[src/rtl/dvi_pkg.sv]
`default_nettype none
// ============================================================================
// Module      : dvi_pkg
// Description : TMDS control tokens, receive-alignment state encoding and
//               small helpers shared by the DVI transmit and receive paths.
// Revision    : 1.0 - initial release
// ============================================================================
package dvi_pkg;

    localparam logic [9:0] c_tok_c00 = 10'b1101010100;
    localparam logic [9:0] c_tok_c01 = 10'b0010101011;
    localparam logic [9:0] c_tok_c10 = 10'b0101010100;
    localparam logic [9:0] c_tok_c11 = 10'b1010101011;

    localparam int         c_cnt_w   = 12;

    localparam logic [0:0] c_st_search = 1'b0;
    localparam logic [0:0] c_st_locked = 1'b1;

    // Counters hold at all-ones instead of wrapping back to zero.
    function automatic logic [c_cnt_w-1:0] sat_inc(input logic [c_cnt_w-1:0] v);
        return (v == {c_cnt_w{1'b1}}) ? v : v + 1'b1;
    endfunction

endpackage
`default_nettype wire

[src/rtl/tmds_decode.sv]
`default_nettype none
// ============================================================================
// Module      : tmds_decode
// Description : Combinational TMDS symbol classifier: control token vs data,
//               control bits and 8-bit transition-minimised data decode.
// Revision    : 1.0 - initial release
// ============================================================================
module tmds_decode
    import dvi_pkg::*;
(
    input  logic [9:0] i_sym,
    output logic       o_is_ctrl,
    output logic [1:0] o_c,
    output logic [7:0] o_data
);

    logic [7:0] w_d;

    assign w_d = i_sym[9] ? ~i_sym[7:0] : i_sym[7:0];

    always_comb begin
        o_is_ctrl = 1'b1;
        o_c       = 2'b00;
        case (i_sym)
            c_tok_c00: o_c = 2'b00;
            c_tok_c01: o_c = 2'b01;
            c_tok_c10: o_c = 2'b10;
            c_tok_c11: o_c = 2'b11;
            default:   o_is_ctrl = 1'b0;
        endcase
    end

    // Bit 8 selects whether the encoder chained bits with XOR or XNOR.
    always_comb begin
        o_data    = 8'h00;
        o_data[0] = w_d[0];
        for (int i = 1; i < 8; i++) begin
            o_data[i] = i_sym[8] ? (w_d[i] ^ w_d[i-1]) : ~(w_d[i] ^ w_d[i-1]);
        end
    end

endmodule
`default_nettype wire

[src/rtl/dvi_rx_channel.sv]
`default_nettype none
// ============================================================================
// Module      : dvi_rx_channel
// Description : One TMDS receive channel: bit-offset hunt on control tokens,
//               lock tracking, and two-stage symbol decode to DE/C/data.
// Revision    : 1.0 - initial release
// ============================================================================
module dvi_rx_channel
    import dvi_pkg::*;
#(
    parameter int LOCK_COUNT     = 64,
    parameter int SEARCH_TIMEOUT = 2048,
    parameter int LOSS_TIMEOUT   = 2048
) (
    input  logic       clk,
    input  logic       rst_n,
    input  logic [9:0] din,
    output logic       locked,
    output logic [3:0] offset,
    output logic       de,
    output logic [1:0] c,
    output logic [7:0] data
);

    localparam logic [c_cnt_w-1:0] c_lock_cnt    = c_cnt_w'(LOCK_COUNT);
    localparam logic [c_cnt_w-1:0] c_search_last = c_cnt_w'(SEARCH_TIMEOUT - 1);
    localparam logic [c_cnt_w-1:0] c_loss_last   = c_cnt_w'(LOSS_TIMEOUT - 1);

    logic [9:0]         r_din_prev;
    logic [19:0]        w_window;
    logic [9:0]         w_word;
    logic               w_is_ctrl;
    logic [1:0]         w_c;
    logic [7:0]         w_data;

    logic [0:0]         r_state,  w_state_next;
    logic [3:0]         r_offset, w_offset_next;
    logic [c_cnt_w-1:0] r_hits,   w_hits_next;
    logic [c_cnt_w-1:0] r_tmo,    w_tmo_next;
    logic [c_cnt_w-1:0] r_loss,   w_loss_next;

    logic               r_s1_is_ctrl;
    logic [1:0]         r_s1_c;
    logic [7:0]         r_s1_data;
    logic               r_s2_de;
    logic [1:0]         r_s2_c;
    logic [7:0]         r_s2_data;

    // Bit 0 arrives first, so the older word occupies the low half.
    assign w_window = {din, r_din_prev};
    assign w_word   = 10'(w_window >> r_offset);

    tmds_decode u_decode (
        .i_sym     (w_word),
        .o_is_ctrl (w_is_ctrl),
        .o_c       (w_c),
        .o_data    (w_data)
    );

    always_ff @(posedge clk) begin
        if (!rst_n) begin
            r_state    <= c_st_search;
            r_offset   <= 4'd0;
            r_hits     <= '0;
            r_tmo      <= '0;
            r_loss     <= '0;
            r_din_prev <= 10'd0;
        end else begin
            r_state    <= w_state_next;
            r_offset   <= w_offset_next;
            r_hits     <= w_hits_next;
            r_tmo      <= w_tmo_next;
            r_loss     <= w_loss_next;
            r_din_prev <= din;
        end
    end

    // Counters track the live classification so a new offset is judged at once.
    always_comb begin
        w_state_next  = r_state;
        w_offset_next = r_offset;
        w_hits_next   = r_hits;
        w_tmo_next    = r_tmo;
        w_loss_next   = r_loss;
        case (r_state)
            c_st_search: begin
                w_hits_next = w_is_ctrl ? sat_inc(r_hits) : '0;
                w_tmo_next  = sat_inc(r_tmo);
                if (r_hits >= c_lock_cnt) begin
                    w_state_next = c_st_locked;
                    w_loss_next  = '0;
                end else if (r_tmo >= c_search_last) begin
                    w_offset_next = (r_offset == 4'd9) ? 4'd0 : r_offset + 4'd1;
                    w_hits_next   = '0;
                    w_tmo_next    = '0;
                end
            end
            c_st_locked: begin
                w_loss_next = w_is_ctrl ? '0 : sat_inc(r_loss);
                if (r_loss >= c_loss_last) begin
                    w_state_next = c_st_search;
                    w_hits_next  = '0;
                    w_tmo_next   = '0;
                end
            end
            default: w_state_next = c_st_search;
        endcase
    end

    always_ff @(posedge clk) begin
        if (!rst_n) begin
            r_s1_is_ctrl <= 1'b0;
            r_s1_c       <= 2'b00;
            r_s1_data    <= 8'h00;
            r_s2_de      <= 1'b0;
            r_s2_c       <= 2'b00;
            r_s2_data    <= 8'h00;
        end else begin
            r_s1_is_ctrl <= w_is_ctrl;
            r_s1_c       <= w_c;
            r_s1_data    <= w_data;
            r_s2_de      <= ~r_s1_is_ctrl;
            r_s2_c       <= r_s1_is_ctrl ? r_s1_c : 2'b00;
            r_s2_data    <= r_s1_is_ctrl ? 8'h00 : r_s1_data;
        end
    end

    always_comb begin
        locked = (r_state == c_st_locked);
        offset = r_offset;
        de     = locked & r_s2_de;
        c      = locked ? r_s2_c : 2'b00;
        data   = locked ? r_s2_data : 8'h00;
    end

endmodule
`default_nettype wire

[config.mk]
export PLATFORM = asap7
export DESIGN_NAME = dvi_rx_channel
export DESIGN_NICKNAME = d
export VERILOG_FILES = /design/src/rtl/dvi_pkg.sv /design/src/rtl/tmds_decode.sv /design/src/rtl/dvi_rx_channel.sv
export SDC_FILE = /design/constraint.sdc
export NUM_CORES = 1
export LEC_CHECK = 0
export BUFFER_PORTS_ARGS = -buffer_cell BUFx4_ASAP7_75t_R
export CAP_MARGIN = 20
export CORE_UTILIZATION = 60
export CORNER = TC
export DETAILED_ROUTE_END_ITERATION = 8
export GPL_ROUTABILITY_DRIVEN = 0
export GPL_TIMING_DRIVEN = 0
export PLACE_DENSITY = 0.81
export SYNTH_ARGS = -nofsm -noshare
export SYNTH_HDL_FRONTEND = slang
export SYNTH_SLANG_ARGS = --single-unit
export TNS_END_PERCENT = 100
[constraint.sdc]
# times in ps, capacitances in fF
create_clock -name clk -period 576 [get_ports clk]
set_clock_uncertainty 15 [all_clocks]
set_input_delay 28.8 -clock clk [delete_from_list [all_inputs] [get_ports clk]]
set_output_delay 28.8 -clock clk [all_outputs]
set_load 3 [all_outputs]
==> results of run 1 <==
kinds of logic after synthesis:
group                  synth area share (%)
AND/OR/NAND/NOR                        29.9
XOR/XNOR                               4.09
AO/OA/AOI/OAI                          25.0
flip-flops                             34.0
buffers and inverters                  7.03
registers in the layout, summed over array words and instances (netlist names):
signal,cells
r_hits,12
r_din_prev,10
r_s1_is_ctrl,1
r_loss,12
locked,1
r_tmo,12
r_s2_data,8
r_s1_data,8
r_s1_c,2
r_s2_de,1
offset,4
r_s2_c,2
tightest hold or removal path, cell delays in order:
cell	delay (ps)
BUFx2	15
BUFx2	25
AND4x1	21
AO222x2	27
worst max-delay path by stage:
stage               from    endpoint  slack [ps]  cells past startpoint
6_report       offset[1]   r_hits[4]         117                     12
5_1_grt        offset[1]   r_hits[4]         105                     12
4_1_cts        offset[1]   r_hits[4]         118                     11
3_5_place_dp   offset[1]  r_hits[10]         124                     11
3_3_place_gp   offset[1]   r_hits[4]         126                     11
2_1_floorplan  offset[1]  r_hits[10]         154                     11
cell type report:
cell class | instances | area (µm²)
Clock buffer | 13 | 1.62
Buffer | 27 | 2.45
Clock inverter | 3 | 0.306
Fill cell | 531 | 29.8
Inverter | 43 | 1.95
Sequential cell | 73 | 21.3
Multi-Input combinational cell | 353 | 37.0
Tap cell | 74 | 2.16
Timing Repair Buffer | 57 | 4.91
routing by layer:
metal	share of wire (%)	vias up	track usage [%]
M7	0	-	0
M6	0	0	0
M5	2.0	0	2.65
M4	9.3	40	2.97
M3	51	267	20.6
M2	37	2454	20.9
M1	-	1879	-
placed cells by master, fill, tap and decap left out, types with 2 or more instances in the layout:
cell type / n
DFFHQNx1: 73
BUFx2: 58
AND2x2: 52
NOR2x1: 43
INVx1: 40
OA21x2: 29
BUFx4: 26
NAND2x1: 25
AO21x1: 25
OR3x1: 25
AND3x1: 20
OA211x2: 18
AOI21x1: 12
OR2x2: 12
OAI21x1: 9
XNOR2x2: 9
OR4x1: 9
AO221x1: 8
AND4x1: 7
XOR2x2: 7
AO22x1: 6
AO32x1: 6
BUFx6f: 5
AO222x2: 5
AND5x1: 4
INVx3: 3
BUFx4f: 3
OR5x1: 3
BUFx3: 2
AND2x4: 2
AO33x2: 2
AOI211x1: 2
NAND3x1: 2
OR3x2: 2
AOI221x1: 2
INVx6: 2
BUFx10: 2
per-stage QoR:
stage | utilization (%) | worst slack [ps]
2_1_floorplan | - | 154
3_3_place_gp | 66.5 | 126
3_5_place_dp | 66.5 | 124
4_1_cts | 70.4 | 118
5_1_grt | 70.7 | 105
6_report | 70.7 | 117
power by group:
| group | switching (W) | leakage [nW] | internal [W] |
|---|---|---|---|
| clock network | 0.0000573 | 2.46 | 0.0000536 |
| logic | 0.0000134 | 51.5 | 0.0000184 |
| registers | 0.00000235 | 16.2 | 0.000154 |
| total | 0.0000731 | 70.1 | 0.000225 |
==> run metrics, run 1 <==
run status=completed; Critical R2R Capture=r_hits[4]; FP Rows=37; post-CTS setup buffer count=0; most frequent cells after synthesis=DFFHQNx1 (73), AND2x2 (52), NOR2x1 (43), INVx1 (40), OA21x2 (29); CTS HTree Levels=3; Worst-path clk slew=39 ps; RSZ-0062 raised after global routing=false; wl on M2=428 µm; IO Pins=28; fin. max-slew vios=0; GRT Resource Usage Total=9.72%; hold_sp=rst_n; Hold EP=r_loss[4]; Setup Viol. Count Final=0; nets=576; Synth Cell Area=62.7 µm²; Routed Antenna Nets=0; setup_tns=0 ps; post-synthesis net count=508; HPWL after DPL=833 µm; Mapped Avg Cell Area=0.126 µm²; Worst Setup Start Kind=flip-flop; Tmin final=459 ps; vias per cell=7.22; Period Utilization, post-route=79.7%; share of the yosys chip area belonging to registers=34.0%; Max Fclk=2.18 GHz; routed wl M3=590 µm; prevailing post-synth register cell=DFFHQNx1; hold depth=4; Post-CTS Resized=0; Worst-Skew Late Latency=68 ps; Die Height=12.2 µm; placed insts=596; post-synthesis cell type count=42; initial core utilization=61.8%; Design Power=0.000299 W; CP Max Fanout=10; Via Count=4640; Yosys warnings=1; Synth area leaders=DFFHQNx1 (34%), AND2x2 (7.3%), NOR2x1 (6.0%), OA21x2 (4.7%), AO21x1 (3.5%); worst hold margin=14.7 ps; Slowest-stage cell, CP=DFFHQNx1; Die Width=12.2 µm; IO Port Bufs=26; Leakage=70.1 nW; Pre-antenna DRT Iters=4; ys async rst share=0%; ANT cells=0; Design Area, Final=71.7 µm²; CTS tree=done; Worst EP arrival=499 ps; FF-to-FF setup slack=117 ps; routed wire length=1150 µm; Max VDD drop=0.00236 V; Sink Count=73; slowest stage delay, CP=61 ps; cell accounting for the most synthesized area=DFFHQNx1; Die Area=149 µm²; Mapped Cells=496; Hold-fix buffers, CTS=28; Pwr Density=4170 mW/mm²; RR Startpoint=offset[1]; cell family with most CP delay=compound AO/OA/AOI/OAI gates; area of the core=101 µm²; first-pass GRT wire length=1910 µm; register bit total from synthesis=73; 1st-iter DRT viols=133; Syn-to-layout area delta=14.4%; crit-path cells=BUFx6f -> INVx3 -> BUFx6f -> AO21x1 -> AOI22x1 -> OA211x2 -> AO21x1 -> OR4x1 -> OR3x2 -> BUFx6f -> AOI21x1 -> OA211x2; GRT overflow=0; layout cell share with drive strength beyond 1=43.4%; routed wl M4=107 µm; Maximum Capacitance Violations=0; Worst Hold Class=primary input to flip-flop; area of placed instances=67.5 µm²; TritonCTS Buffers=9; share of the synthesized area in the top cell type=34.0%; Crit path required time=616 ps; DR DRC count=0; Clock Tree Buf Depth=2; vias in the first global route=4391; Worst-Margin Slew=93.9 ps; DR WL/cell=1.79 µm; CTS root buf=BUFx2; endpoints failing hold=0; Bufs and invs on worst path=4; Worst R2R Path Depth=12; Setup CP Type=flip-flop to flip-flop; crit-path most repeated cell=BUFx6f; count leader, synth=DFFHQNx1; Cell Count, Final, Fillers Out=643; Crit. End Element=flip-flop; largest net degree at the start of global routing=14; max_slew headroom=70.7%
(Power assumes the default switching activity.)
==> inputs of run 2 (changes only) <==
--- a/config.mk
+++ b/config.mk
@@ -7,12 +7,12 @@
 export LEC_CHECK = 0
 export BUFFER_PORTS_ARGS = -buffer_cell BUFx4_ASAP7_75t_R
 export CAP_MARGIN = 20
-export CORE_UTILIZATION = 60
+export CORE_UTILIZATION = 55
 export CORNER = TC
 export DETAILED_ROUTE_END_ITERATION = 8
 export GPL_ROUTABILITY_DRIVEN = 0
 export GPL_TIMING_DRIVEN = 0
-export PLACE_DENSITY = 0.81
+export PLACE_DENSITY = 0.78
 export SYNTH_ARGS = -nofsm -noshare
 export SYNTH_HDL_FRONTEND = slang
 export SYNTH_SLANG_ARGS = --single-unit
==> constraint.sdc (replaced) <==
# times in ps, capacitances in fF
create_clock -name clk -period 391 [get_ports clk]
set_clock_uncertainty 15 [all_clocks]
set_input_delay 19.55 -clock clk [delete_from_list [all_inputs] [get_ports clk]]
set_output_delay 19.55 -clock clk [all_outputs]
set_load 3 [all_outputs]
==> run metrics, run 2 (synthesis results as in run 1) <==
Psw=0.0000998 W; CTS HTree Levels=3; fillers=581; vias in the first global route=4456; max_slew headroom=70.3%; Via Count=4837; run status=finished with violations; violated checks=negative setup slack; Worst Setup Start Kind=flip-flop; setup_tns=-1016 ps; commonest non-fill, non-tap cell in the layout=DFFHQNx1; routed wire length=1250 µm; Reg power frac=50.9%; HPWL after DPL=830 µm; area of the core=112 µm²; ANT cells=0; Die Area=161 µm²; most frequent cells in the layout=DFFHQNx1 (73), AND2x2 (51), BUFx2 (47); CP Max Fanout=8; Worst-Margin Slew=94.9 ps; DR DRC count=0; endpoints failing hold=0; Crit. End Element=flip-flop; Max Fclk=2.27 GHz; Worst-Skew Late Latency=64 ps; TritonCTS Buffers=9; Setup Viol. Count Final=27; Setup WS post-layout=-50.1 ps; Period Utilization, post-route=113%; RSZ-0062 raised after global routing=true; Die Height=12.7 µm; Max VDD drop=0.00375 V; initial core utilization=55.9%; placed insts=600; Pwr Density=6050 mW/mm²; Syn-to-layout area delta=19.5%; Worst Hold Class=primary input to flip-flop; layout cell share with drive strength beyond 1=46.5%; IO Port Bufs=26; Cell Count, Final, Fillers Out=669; Leakage=77.0 nW; GRT Resource Usage Total=9.40%; Sw Share=22.0%; CTS root buf=BUFx4; Pre-antenna DRT Iters=4; Setup CP Type=flip-flop to flip-flop; Sink Count=73; GRT overflow=0; Routed Antenna Nets=0; CTS tree=done; Maximum Capacitance Violations=0; Clock Tree Buf Depth=2; Clock Power Share=38.3%; biggest regs=r_hits: 12 flops, r_loss: 12 flops, r_tmo: 12 flops; Worst EP arrival=477 ps; vias per cell=7.23; Design Power=0.000453 W; Tmin final=441 ps; fin. max-slew vios=0; 1st-iter DRT viols=89; DR WL/cell=1.87 µm; Logic pwr share=10.8%; nets=600; Crit path required time=427 ps; FP Rows=39; first-pass GRT wire length=1990 µm; Worst-path clk slew=24 ps; Internal Power=0.000353 W; IO Pins=28; largest net degree at the start of global routing=12; Die Width=12.7 µm
[run 2: cell types whose count changed in the layout (fill, tap and decap cells not counted), moves of 3 or more]
| cell | change |
|---|---|
| BUFx4 | +9 |
| BUFx2 | -11 |
| BUFx3 | +18 |
| AND4x2 | +3 |
| BUFx6f | +6 |
[run 2: path summary, 6_finish.rpt]
check | from | endpoint | slack, ps | cells past startpoint
max reg2reg | offset[1] | r_hits[2] | -50 | 12
min reg2reg | r_s1_data[2] | r_s2_data[2] | 33 | 1
min | rst_n | r_loss[4] | 14 | 4
max | offset[1] | r_hits[2] | -50 | 12
[run 2: power by group through the flow]
stage / logic (W) / clock network [W] / registers [W]
finish: 0.0000490 / 0.000173 / 0.000230
global route: 0.0000510 / 0.000182 / 0.000231
CTS: 0.0000464 / 0.000174 / 0.000231
detailed placement: 0.0000417 / 0 / 0.000240
global placement: 0.0000412 / 0 / 0.000239
floorplan: 0.0000346 / 0 / 0.000239
[run 2: final cells by class]
class / instances / area, µm² / area share, %
Buffer: 27 / 2.71 / 3.62
Timing Repair Buffer: 79 / 7.10 / 9.48
Inverter: 43 / 1.97 / 2.63
Tap cell: 78 / 2.27 / 3.04
Multi-Input combinational cell: 355 / 37.5 / 50.1
Clock buffer: 14 / 2.00 / 2.67
Sequential cell: 73 / 21.3 / 28.4
[run 2: repair_timing]
action	CTS	global route
endpoints found under the hold margin	13	8
setup buffers	7	11
resized for setup	5	10
hold buffers	23	8
setup endpoints to repair	31	33
pin swaps	12	15
cloned	3	3
[run 2: per-layer routing]
| metal | wire length (µm) | GRT usage, % |
|---|---|---|
| M2 | 473 | 20.6 |
| M3 | 644 | 19.7 |
| M4 | 103 | 2.40 |
| M5 | 26 | 2.99 |
| M6 | 0 | 0 |
| M7 | 0 | 0 |
[run 2: per-stage QoR]
step / utilization (%) / area (µm²) / setup WS (ps) / hold slack (ps)
after floorplan: - / 63.1 / -28.2 / 11.6
after global placement: 60.7 / 68.0 / -58.5 / 33.4
after detailed placement: 60.7 / 68.0 / -61.9 / 34.2
after CTS: 64.9 / 72.7 / -47.8 / 0.0805
after global routing: 66.8 / 74.9 / -61.6 / 9.88
final: 66.8 / 74.9 / -50.1 / 14.3
[run 2: worst max-delay path: stages (launching register included)]
cell	delay [ps]
DFFHQNx1	57
BUFx6f	26
BUFx12f	20
NAND2x1	9
OA211x2	36
AO21x1	27
AO21x1	29
AO21x1	26
OR4x1	38
OR3x2	45
BUFx6f	26
AOI21x1	31
OA211x2	38
==> inputs of run 3 (changes only) <==
--- a/config.mk
+++ b/config.mk
@@ -7,12 +7,12 @@
 export LEC_CHECK = 0
 export BUFFER_PORTS_ARGS = -buffer_cell BUFx4_ASAP7_75t_R
 export CAP_MARGIN = 20
-export CORE_UTILIZATION = 55
+export CORE_UTILIZATION = 60
 export CORNER = TC
 export DETAILED_ROUTE_END_ITERATION = 8
 export GPL_ROUTABILITY_DRIVEN = 0
 export GPL_TIMING_DRIVEN = 0
-export PLACE_DENSITY = 0.78
+export PLACE_DENSITY = 0.81
 export SYNTH_ARGS = -nofsm -noshare
 export SYNTH_HDL_FRONTEND = slang
 export SYNTH_SLANG_ARGS = --single-unit
==> constraint.sdc (replaced) <==
# times in ps, capacitances in fF
create_clock -name clk -period 460 [get_ports clk]
set_clock_uncertainty 15 [all_clocks]
set_input_delay 23 -clock clk [delete_from_list [all_inputs] [get_ports clk]]
set_output_delay 23 -clock clk [all_outputs]
set_load 3 [all_outputs]
==> run metrics, run 3 (synthesis results as in run 1) <==
Routed Antenna Nets=0; area of the multi-input gates=37.0 µm²; DR WL/cell=1.79 µm; GRT Resource Usage Total=9.83%; vias in the first global route=4424; layout cell share with drive strength beyond 1=43.8%; run status=completed; FP Rows=37; Worst-path clk slew=38 ps; M3 Track Usage GR=21.0%; Worst Hold Class=primary input to flip-flop; Sink Count=73; M2 Use GR=20.8%; largest net degree at the start of global routing=14; Die Width=12.2 µm; fin. max-slew vios=0; Max Fclk=2.23 GHz; RSZ-0062 raised after global routing=false; IO Port Bufs=26; CP Max Fanout=10; CTS root buf=BUFx2; ANT cells=0; Clock Tree Buf Depth=2; Leakage=70.6 nW; CTS HTree Levels=3; register area=21.3 µm²; first-pass GRT wire length=1930 µm; nets=578; DR DRC count=0; Period Utilization, post-route=97.5%; endpoints failing hold=0; initial core utilization=61.8%; fillers=529; HPWL after DPL=833 µm; Die Height=12.2 µm; CTS tree=done; area of the core=101 µm²; Worst Setup Start Kind=flip-flop; TritonCTS Buffers=9; Setup CP Type=flip-flop to flip-flop; Setup Viol. Count Final=0; IO Pins=28; Pre-antenna DRT Iters=4; max_slew headroom=70.5%; GRT overflow=0; biggest regs=r_hits: 12 flops, r_loss: 12 flops, r_tmo: 12 flops; Max VDD drop=0.00295 V; Crit path required time=512 ps; Cell Count, Final, Fillers Out=645; Tmin final=449 ps; Via Count=4641; gr busiest metal=M3; slowest stage delay, CP=61 ps; commonest non-fill, non-tap cell in the layout=DFFHQNx1; 1st-iter DRT viols=129; Crit. End Element=flip-flop; Worst-Skew Late Latency=68 ps; Worst-Margin Slew=94.3 ps; Pwr Density=5200 mW/mm²; placed insts=596; vias per cell=7.20; setup_tns=0 ps; Syn-to-layout area delta=14.7%; M4 Track Usage GR=3.05%; crit-path cells=BUFx6f -> INVx3 -> BUFx6f -> AO21x1 -> AOI22x1 -> OA211x2 -> AO21x1 -> OR4x1 -> OR3x2 -> BUFx3 -> AO31x2 -> BUFx4f -> AO222x2; Slowest-stage cell, CP=DFFHQNx1; most frequent cells in the layout=DFFHQNx1 (73), BUFx2 (58), AND2x2 (52); Die Area=149 µm²; Worst EP arrival=501 ps; routed wire length=1150 µm; Maximum Capacitance Violations=0
## run 3: worst max-delay path: cells and delay by family, from the launching register on
| kind | cells | cell delay [ps] |
|---|---|---|
| and+or+nand+nor | 2 | 80 |
| buffers and inverters | 5 | 108 |
| DFF | 1 | 61 |
| AOI/OAI and AO/OA | 6 | 179 |
## run 3: timing repair
item,in CTS,in global routing
gates resized for setup,0,1
hold buffers,31,0
hold endpoints to repair,17,0
setup endpoints to repair,0,9
setup buffers,0,2
## run 3: final cells by class
| cell class | instances | share of cell area, % |
|---|---|---|
| Sequential cell | 73 | 29.6 |
| Clock buffer | 13 | 2.25 |
| Multi-Input combinational cell | 353 | 51.5 |
| Inverter | 43 | 2.72 |
| Tap cell | 74 | 3.00 |
| Timing Repair Buffer | 59 | 7.08 |
| Buffer | 27 | 3.41 |
| Clock inverter | 3 | 0.426 |
## run 3: path summary, 6_finish.rpt
kind,startpoint,end,cells after the start,slack [ps]
min,rst_n,r_loss[4],4,9
max reg2reg,offset[1],r_loss[5],13,11
min reg2reg,r_s1_c[0],r_s2_c[0],1,29
max,offset[1],r_loss[5],13,11
## run 3: where the power goes
| group | internal, W | switching (W) |
|---|---|---|
| Sequential | 0.000192 | 0.00000294 |
| Combinational | 0.0000230 | 0.0000168 |
| Clock | 0.0000671 | 0.0000718 |
| Total | 0.000282 | 0.0000916 |
## run 3: per-stage QoR
stage          util, %  setup slack (ps)  hold WS (ps)  cell area, µm²  power [W]
2_1_floorplan        -              38.1          15.0            62.7   0.000232
3_3_place_gp      66.5              9.97          33.3            67.5   0.000238
3_5_place_dp      66.5              7.65          33.6            67.5   0.000239
4_1_cts           70.7              2.37          4.57            71.7   0.000375
5_1_grt           70.8              1.89          3.16            71.9   0.000383
6_report          70.8              11.4          8.59            71.9   0.000374
## run 3: metal layers
layer  routed length, µm  part of all wire [%]
M6                     0                     0
M7                     0                     0
M5                    23                   2.0
M2                   425                    37
M4                   113                   9.8
M3                   590                    51
